`src/rtl/fifo_bit_serializer.sv`:
```
// rtl/fifo_bit_serializer.sv - drains FIFO words onto a serial line, MSB first
// Optional even-parity bit per word when TX_PARITY_EN is defined.
`timescale 1ns/1ps
module fifo_bit_serializer #(
  parameter int WIDTH = 8
) (
  input  logic             clock,
  input  logic             reset_n,
  input  logic             enable,
  input  logic             fifo_empty,
  input  logic             fifo_data_valid,
  input  logic [WIDTH-1:0] fifo_rdata,
  input  logic             bit_tick,
  output logic             fifo_read_en,
  output logic             tx_bit,
  output logic             tx_active,
  output logic             frame_done
);

  localparam int CW = $clog2(WIDTH + 1);

`ifdef TX_PARITY_EN
  typedef enum logic [2:0] {S_IDLE, S_REQ, S_CAPT, S_SHIFT, S_PARITY, S_DONE} state_t;
`else
  typedef enum logic [2:0] {S_IDLE, S_REQ, S_CAPT, S_SHIFT, S_DONE} state_t;
`endif

  state_t           state_q, state_d;
  logic [WIDTH-1:0] shreg_q, shreg_d;
  logic [CW-1:0]    cnt_q, cnt_d;
  logic             tx_bit_q, tx_bit_d;
  logic             read_en_q, read_en_d;
  logic             active_q, active_d;
  logic             done_q, done_d;
  logic             boundary;
`ifdef TX_PARITY_EN
  logic             par_q, par_d;
`endif

  always_ff @(posedge clock or negedge reset_n) begin
    if (!reset_n) begin
      state_q   <= S_IDLE;
      shreg_q   <= '0;
      cnt_q     <= '0;
      tx_bit_q  <= 1'b0;
      read_en_q <= 1'b0;
      active_q  <= 1'b0;
      done_q    <= 1'b0;
`ifdef TX_PARITY_EN
      par_q     <= 1'b0;
`endif
    end else begin
      state_q   <= state_d;
      shreg_q   <= shreg_d;
      cnt_q     <= cnt_d;
      tx_bit_q  <= tx_bit_d;
      read_en_q <= read_en_d;
      active_q  <= active_d;
      done_q    <= done_d;
`ifdef TX_PARITY_EN
      par_q     <= par_d;
`endif
    end
  end

  always_comb begin
    state_d  = state_q;
    shreg_d  = shreg_q;
    cnt_d    = cnt_q;
    tx_bit_d = tx_bit_q;
    boundary = 1'b0;
`ifdef TX_PARITY_EN
    par_d    = par_q;
`endif

    case (state_q)
      S_IDLE: begin
        if (enable && !fifo_empty) state_d = S_REQ;
      end
      // The FIFO drops data_valid while it fetches; wait for that before capturing.
      S_REQ: begin
        if (!fifo_data_valid) state_d = S_CAPT;
      end
      S_CAPT: begin
        if (fifo_data_valid) begin
          shreg_d = fifo_rdata;
          cnt_d   = '0;
`ifdef TX_PARITY_EN
          par_d   = 1'b0;
`endif
          state_d = S_SHIFT;
        end
      end
      S_SHIFT: begin
        if (bit_tick) begin
          tx_bit_d = shreg_q[WIDTH-1];
          shreg_d  = {shreg_q[WIDTH-2:0], 1'b0};
          cnt_d    = cnt_q + CW'(1);
`ifdef TX_PARITY_EN
          par_d    = par_q ^ shreg_q[WIDTH-1];
          if (cnt_q == CW'(WIDTH - 1)) state_d = S_PARITY;
`else
          if (cnt_q == CW'(WIDTH - 1)) boundary = 1'b1;
`endif
        end
      end
`ifdef TX_PARITY_EN
      S_PARITY: begin
        if (bit_tick) begin
          tx_bit_d = par_q;
          boundary = 1'b1;
        end
      end
`endif
      S_DONE: begin
        tx_bit_d = 1'b0;
        state_d  = S_IDLE;
      end
      default: state_d = S_IDLE;
    endcase

    // Enable is only honoured between words, so a word in flight always completes.
    if (boundary) state_d = (enable && !fifo_empty) ? S_REQ : S_DONE;
  end

  assign read_en_d = (state_d == S_REQ) || (state_d == S_CAPT);
  assign active_d  = (state_d != S_IDLE);
  assign done_d    = (state_d == S_DONE);

  assign fifo_read_en = read_en_q;
  assign tx_bit       = tx_bit_q;
  assign tx_active    = active_q;
  assign frame_done   = done_q;

endmodule

```
`config.mk`:
```
export PLATFORM = asap7
export DESIGN_NAME = fifo_bit_serializer
export DESIGN_NICKNAME = d
export VERILOG_FILES = /design/src/rtl/fifo_bit_serializer.sv
export SDC_FILE = /design/constraint.sdc
export NUM_CORES = 1
export LEC_CHECK = 0
export BUFFER_PORTS_ARGS = -buffer_cell BUFx2_ASAP7_75t_R
export CAP_MARGIN = 0
export CELL_PAD_IN_SITES_DETAIL_PLACEMENT = 0
export CELL_PAD_IN_SITES_GLOBAL_PLACEMENT = 1
export CORE_AREA = 1.2 1.2 8.5 6.5
export CORNER = BC
export CTS_CLUSTER_DIAMETER = 10
export DETAILED_ROUTE_END_ITERATION = 16
export DIE_AREA = 0 0 9.7 7.7
export PLACE_DENSITY_LB_ADDON = 0.08
export SLEW_MARGIN = 20
export SYNTH_ARGS = -nofsm -noshare
export SYNTH_HDL_FRONTEND = slang
export SYNTH_SLANG_ARGS = --single-unit
```
`constraint.sdc`:
```
# times in ps, capacitances in fF
create_clock -name clock -period 259 [get_ports clock]
set_input_delay 25.9 -clock clock [delete_from_list [all_inputs] [get_ports clock]]
set_output_delay 25.9 -clock clock [all_outputs]
set_load 1 [all_outputs]
```
==> flow_summary.toml, run 1 <==
[outcome]
status = "complete, no violations"

[clock_tree]
clockRootBuffer = "BUFx2"
cts_sinks = 18
clock_latency_ps = 32
cts.repair.resized = 0
h-tree-depth = 1
cts_setup_buffers = 0
hold_buffers = 1
cts_tree = "built"
clkTransAtPathRegs_ps = 21
numCtsBuffers = 3
clock_path_buffers = 2

[sta]
finalHoldViolations = 0
period_minus_slack_ps = 199.0
worstMarginPinSlew_ps = 91.14
finalSetupViolations = 0
fmax_mhz = 5025
rsz0062_at_grt = "false"
period_share_pct = 76.83
fin_tns_setup_ps = 0
maxSlewHeadroom_pct = 71.52
final_max_slew_viol_count = 0
skew_ps = 2.189

[power]
p_int_uw = 312.3
vdd_drop_max_mv = 6.205
seqPwrFrac_pct = 39.1
switching_power_uw = 217.1
p_clk_share_pct = 8.7
power_density_nw_per_um2 = 28190
p_leak_nw = 9.188
p_sw_share_pct = 41.01
p_comb_share_pct = 52.2

[synth]
ys_warn_count = 1
syn_inst = 115
post_synth_num_cell_types = 24
syn_area_um2 = 15.91
syn_area_per_cell_um2 = 0.1383
synth_seq_cells = 18
yosysSeqAreaShare_pct = 42.90

[placement]
gp_congestion = 0.5223
post-dp-hpwl_um = 215.9
post-place-cells = 181
portBuffers = 17

[route]
wl_m4_um = 16
drc = 0
m3_length_um = 124
routed_wl_um = 280
avgViaCountPerCell = 6.119
drtAntennaViolNets = 0
topRoutingLayerUsed = "M5"
drt_iter0_markers = 28
vias = 1132
dr.pass1.iters = 4
wirelength_m2_um = 127
wl_per_cell_um = 1.514

[worst_setup_path]
r2r_start = "state_q[0]"
r2r_end = "cnt_q[0]"
crit_type = "reg -> reg"
crit_path_end_kind = "flop"
r2r_slack_ps = 60
critPathArrivalTime_ps = 220
cp_max_fo = 11
cp-start-kind = "flop"
crit_required_ps = 280
ff2ff_path_depth = 4

[hold_path]
hp-class = "in -> async"

[global_route]
grt_pass1_vias = 1053
overflow = 0
grt_start_max_net_pins = 19
track_usage_pct = 4.759
grt_pass1_wl_um = 468

[layout]
diodes = 0
drive_gt1_share_pct = 31.29
nFillCells = 215
nNetsFinal = 163
fin_util_pct = 50.59
syn_to_final_growth_pct = 18.05
fin_cells = 185

[floorplanning]
io_pins = 18
die_h_um = 7.700
initial_utilization_pct = 42.85
rows = 19
die_x_um = 9.700
core_um2 = 37.12
dieArea_um2 = 74.69

[run]
maxCapViolations = 0
==> metal layers <==
| metal | up-vias | track usage [%] |
|---|---|---|
| M7 | - | 0 |
| M6 | 0 | 0 |
| M3 | 47 | 8.301 |
| M5 | 0 | 1.391 |
| M1 | 446 | - |
| M2 | 626 | 11.72 |
| M4 | 13 | 1.862 |
==> through the flow <==
step | hold slack [ps] | setup slack, ps | instance area [µm²] | total power [mW]
finish | 7.899 | 60.01 | 18.78 | 0.5294
global route | 8.904 | 50.99 | 18.78 | 0.5538
CTS | 9.376 | 60.87 | 18.78 | 0.5319
detailed placement | 34.69 | 62.31 | 18.49 | 0.4871
global placement | 34.46 | 63.36 | 18.49 | 0.4850
floorplan | 8.997 | 86.36 | 16.65 | 0.4606
==> logic make-up after synthesis <==
family                 count (synthesis)  synth area share (%)
AOI/OAI and AO/OA                     43                 30.25
buffers and inverters                 21                 8.066
DFF                                   18                 42.90
other                                  1                0.2750
and+or+nand+nor                       32                 18.52
==> Yosys cell counts, drive strengths merged <==
master     count  area share, %
OR4            2            1.4
NAND2          7            4.2
OR5            1           0.73
DFFASRHQN     18             43
OA211         11            8.1
OAI21          5            3.7
AOI21         13            9.5
OAI22          2            1.8
AND4           1           0.64
AO21           7            3.9
OR3            4            2.2
AND3           8            4.4
NOR2           5            2.7
AND2           4            2.2
INV           14            4.3
TIEHI          1           0.27
BUF            7            3.8
OA21           5            3.2
==> registers in the layout, indices dropped and copies added, names as in the netlist <==
name	cells
shreg_q	8
state_q	2
tx_bit	1
cnt_q	4
tx_active	1
fifo_read_en	1
frame_done	1
==> how the worst max path moves through the flow <==
stage	start	cells past startpoint	end
4_1_cts	state_q[0]	4	cnt_q[0]
2_1_floorplan	state_q[1]	5	cnt_q[0]
3_5_place_dp	state_q[0]	4	cnt_q[0]
5_1_grt	state_q[0]	4	cnt_q[0]
3_3_place_gp	state_q[0]	4	cnt_q[0]
6_report	state_q[0]	4	cnt_q[0]
==> area by class of cell <==
type | count | area [µm²] | area share, %
clock buffer | 3 | 0.2187 | 1.165
inverter | 14 | 0.6853 | 3.649
multi-input combinational | 75 | 7.757 | 41.30
sequential | 18 | 6.823 | 36.34
tap | 38 | 1.108 | 5.901
tie | 18 | 0.7873 | 4.193
timing repair buffer | 19 | 1.400 | 7.453
==> cell usage in the layout (no fill, tap or decap), drive strengths merged, types with 7 or more instances in the layout <==
cell type,instances
AND3,8
AO21,7
AOI21,13
BUF,22
DFFASRHQN,18
INV,14
NAND2,7
OA211,11
TIEHI,18
==> power by group through the flow <==
stage	clock network, mW	logic [mW]	registers [mW]
final	0.0461	0.276	0.207
after global routing	0.0499	0.293	0.211
after CTS	0.0476	0.277	0.207
after detailed placement	0	0.277	0.210
after global placement	0	0.275	0.210
after floorplan	0	0.269	0.192
==> worst max-delay path: stages (launching register included) <==
cell	delay, ps
DFFASRHQNx1	67
INVx1	23
AO21x1	39
NAND2x2	33
OA21x2	22
No activity file was read; power rests on OpenSTA's default activity.
==> inputs of run 2 (changes only) <==
- CORE_AREA: 1.2 1.2 8.5 6.5 -> 1.2 1.2 8.9 6.8
- DIE_AREA: 0 0 9.7 7.7 -> 0 0 10.1 8
- clock period: 259 -> 170 ps (I/O delays scaled with it)
==> flow_summary.toml, run 2 (synthesized netlist as in run 1, its figures left out) <==
[layout]
diodes = 0
syn_to_final_growth_pct = 28.87
fin_util_pct = 49.86
final_common_cell = "BUFx2"
regMostFlops = "shreg_q"
nNetsFinal = 180
nFillCells = 242
stdcell_area_um2 = 20.50
reg_top3 = "shreg_q (8), cnt_q (4), state_q (2)"
mostFrequentLayoutCells = "23 x BUFx2, 18 x DFFASRHQNx1, 18 x TIEHIx1"
fin_cells = 204
largest_reg_flops = 8
drive_gt1_share_pct = 39.63

[clock_tree]
h-tree-depth = 1
cts_sinks = 18
numCtsBuffers = 3
clock_path_buffers = 2
clockRootBuffer = "BUFx2"
cts_tree = "built"
clkTransAtPathRegs_ps = 24
clock_latency_ps = 33

[route]
m3_length_um = 143
dr.pass1.iters = 2
wl_m4_um = 26
drc = 0
routed_wl_um = 312
vias = 1212
wl_per_cell_um = 1.529
avgViaCountPerCell = 5.941
drt_iter0_markers = 20
topRoutingLayerUsed = "M5"
drtAntennaViolNets = 0
wirelength_m2_um = 127

[floorplanning]
die_x_um = 10.10
initial_utilization_pct = 38.69
die_h_um = 8
dieArea_um2 = 80.80
rows = 20
core_um2 = 41.12
io_pins = 18

[worst_setup_path]
crit_required_ps = 191
crit_type = "reg -> reg"
critPathArrivalTime_ps = 192
crit_path_end_kind = "flop"
crit_chain = "BUFx3, INVx6, OR4x2, OR4x1, NOR2x1"
cpLargestDelayFamily = "simple AND/OR/NAND/NOR gates"
critPathBufInv = 2
critPathMaxStageDelay_ps = 48
critPathSlowestCell = "DFFASRHQNx1"
cp-start-kind = "flop"
cp_max_fo = 4

[outcome]
status = "complete, but fails checks"
violations = "negative setup slack"

[global_route]
grt_pass1_wl_um = 514
grt_pass1_vias = 1157
overflow = 0
track_usage_pct = 4.938
grt_start_max_net_pins = 18

[placement]
post-dp-hpwl_um = 240.3
gp_congestion = 0.5445
place_area_um2 = 19.73
post-place-cells = 195
dp_slack_ps = -2.879
portBuffers = 17

[sta]
rsz0062_at_grt = "true"
skew_ps = 3.341
finalHoldViolations = 0
period_share_pct = 100.6
worstMarginPinSlew_ps = 52.96
final_max_slew_viol_count = 0
maxSlewHeadroom_pct = 83.45
period_minus_slack_ps = 171.1
fmax_mhz = 5845
layout_setup_ws_ps = -1.099
finalSetupViolations = 3

[power]
power_density_nw_per_um2 = 43450
vdd_drop_max_mv = 8.477
p_leak_nw = 11.09
fin_total_pwr_uw = 890.7

[run]
maxCapViolations = 0

[hold_path]
hp-class = "in -> reg"
## run 2: cell types whose count changed in the layout (fill, tap and decap cells not counted), sizes merged
| cell | previous run | this run |
|---|---|---|
| BUF | 22 | 39 |
## run 2: what timing repair did
action / 4_1_cts / 5_1_grt
endpoints found under the hold margin: 18 / 0
pin swaps: 0 / 2
resized for setup: 1 / 1
hold buffers: 3 / 0
gates cloned: 0 / 0
setup endpoints to repair: 10 / 6
setup buffers: 2 / 1
## run 2: through the flow
| stage | hold slack, ps | setup TNS [ps] |
|---|---|---|
| after global routing | 3.329 | -11.82 |
| final | 4.489 | -1.206 |
| after detailed placement | 25.91 | -17.77 |
| after global placement | 25.86 | -9.329 |
| after floorplan | 0.09650 | 0 |
| after CTS | 3.965 | 0 |
## run 2: tightest hold or removal path, stage by stage
cell	delay [ps]
BUFx2	13
OA21x2	16
OAI21x1	6
## run 2: metal layers
metal | GRT usage (%) | up-vias
M1 | - | 480
M7 | 0 | -
M2 | 11.81 | 644
M4 | 1.771 | 14
M6 | 0 | 0
M5 | 1.743 | 0
M3 | 8.977 | 74
## run 2: worst paths after layout
check                      cells after the start    endpoint       start  slack [ps]
min in group asynchronous                      3    cnt_q[1]     reset_n           6
max in group asynchronous                      4  state_q[1]     reset_n         126
max                                            5  frame_done  frame_done          -1
max reg2reg                                    5  frame_done  frame_done          -1
min reg2reg                                    1  shreg_q[4]  shreg_q[4]          39
min                                            3  shreg_q[0]    bit_tick           4
## run 2: report_power, final
group	total [mW]	switching [mW]	leakage, nW	internal [mW]
clock	0.0728	0.0486	0.130	0.0242
combinational	0.509	0.236	8.85	0.273
sequential	0.309	0.0681	2.12	0.240
## run 2: cell type report
cell class	instances	area, µm²	area share [%]
sequential	18	6.823	33.29
timing repair buffer	36	3.033	14.79
inverter	14	0.6998	3.414
multi-input combinational	75	7.771	37.91
tap	40	1.166	5.690
tie	18	0.7873	3.841
clock buffer	3	0.2187	1.067
==> inputs of run 3 (changes only) <==
- GPL_ROUTABILITY_DRIVEN: unset -> 0
- HOLD_SLACK_MARGIN: unset -> 6.0
- RECOVER_POWER: unset -> 25
==> flow_summary.toml, run 3 (synthesized netlist as in run 1, its figures left out) <==
[route]
drt_iter0_markers = 9
routed_wl_um = 312
dr.pass1.iters = 2
drtAntennaViolNets = 0
wl_per_cell_um = 1.522
vias = 1198
drc = 0
avgViaCountPerCell = 5.844

[sta]
worstMarginPinSlew_ps = 58.54
final_max_slew_viol_count = 0
finalHoldViolations = 0
fin_tns_setup_ps = -0.5767
period_share_pct = 100.3
finalSetupViolations = 1
rsz0062_at_grt = "true"
skew_ps = 3.565
period_minus_slack_ps = 170.6
maxSlewHeadroom_pct = 81.71
fmax_mhz = 5862
layout_setup_ws_ps = -0.5767

[clock_tree]
cts_sinks = 18
clockRootBuffer = "BUFx2"
h-tree-depth = 1
clock_path_buffers = 2
clkTransAtPathRegs_ps = 21
numCtsBuffers = 3
clock_latency_ps = 34
cts_tree = "built"

[placement]
place_area_um2 = 19.73
portBuffers = 17
post-dp-hpwl_um = 240.3

[global_route]
grt_start_max_net_pins = 19
grt_pass1_vias = 1158
overflow = 0
grt_pass1_wl_um = 512
track_usage_pct = 4.912

[floorplanning]
rows = 20
core_um2 = 41.12
die_x_um = 10.10
io_pins = 18
die_h_um = 8
dieArea_um2 = 80.80
initial_utilization_pct = 38.69

[worst_setup_path]
critPathSlowestCell = "DFFASRHQNx1"
critPathArrivalTime_ps = 192
critPathMaxStageDelay_ps = 48
cp.depth = 5
crit_required_ps = 191
crit_path_end_kind = "flop"
critPathBufInv = 2
ff2ff_path_depth = 5
crit_chain = "BUFx3, INVx6, OR4x2, OR4x1, NOR2x1"
cpLargestDelayFamily = "simple AND/OR/NAND/NOR gates"
cp-start-kind = "flop"
cp_max_fo = 4
crit_type = "reg -> reg"

[layout]
stdcell_area_um2 = 20.57
final_common_cell = "BUFx2"
syn_to_final_growth_pct = 29.33
drive_gt1_share_pct = 40.00
nNetsFinal = 181
diodes = 0
regMostFlops = "shreg_q"
reg_top3 = "shreg_q (8), cnt_q (4), state_q (2)"
mostFrequentLayoutCells = "24 x BUFx2, 18 x DFFASRHQNx1, 18 x TIEHIx1"
largest_reg_flops = 8

[hold_path]
min_path_cells = 4
hp-class = "in -> reg"

[power]
vdd_drop_max_mv = 8.524
p_leak_nw = 11.16
power_density_nw_per_um2 = 43390
fin_total_pwr_uw = 892.7

[outcome]
violations = "negative setup slack"
status = "complete, but fails checks"

[run]
maxCapViolations = 0
run 3: changes by cell type in the layout (fill, tap and decap cells not counted), sizes merged:
cell  change
BUF       +1
run 3: worst paths after layout:
check / start / end / slack [ps]
setup / recovery: frame_done / frame_done / -0.6
hold / removal: fifo_rdata[1] / shreg_q[1] / 7
setup reg to reg: frame_done / frame_done / -0.6
hold reg to reg: shreg_q[4] / shreg_q[4] / 39
max in group asynchronous: reset_n / state_q[0] / 145
min in group asynchronous: reset_n / shreg_q[6] / 10
run 3: layout make-up:
class | count | area, µm²
tie cells | 18 | 0.7873
clock buffers | 3 | 0.2187
multi-input cells | 75 | 7.771
flip-flops and latches | 18 | 6.823
repair buffers | 37 | 3.106
fillers | 241 | 20.54
inverters | 14 | 0.6998
well taps | 40 | 1.166
run 3: repair_timing:
| action | CTS | global route |
|---|---|---|
| endpoints found under the setup margin | 10 | 6 |
| endpoints found under the hold margin | 19 | 0 |
| pin swaps | 0 | 2 |
| hold buffers | 4 | 0 |
| setup buffers | 2 | 1 |
| gates cloned | 0 | 0 |
| resized for setup | 1 | 1 |
run 3: power by group:
group	internal, mW	switching, mW
clock network	0.0242	0.0489
registers	0.240	0.0678
logic	0.275	0.237
run 3: metrics by stage:
step / worst slack [ps] / std cells / util [%] / hold WS (ps)
final: -0.5767 / 205 / 50.04 / 6.825
after global routing: -3.684 / 205 / 50.04 / 7.166
after CTS: 0.1277 / 204 / 49.68 / 6.102
after detailed placement: -2.879 / 195 / 47.98 / 25.91
after global placement: -1.928 / 195 / 47.98 / 25.86
after floorplan: 0.4383 / 132 / - / 0.09650
run 3: tightest hold or removal path: stages:
cell and delay, ps:
BUFx2 11, INVx1 5, AO21x1 14, OAI21x1 7
run 3: layer usage:
layer	GRT usage, %	routed length [µm]	vias up
M4	1.771	23	14
M6	0	0	0
M1	-	-	482
M7	0	0	-
M3	8.788	139	59
M2	11.90	133	643
M5	1.743	15	0
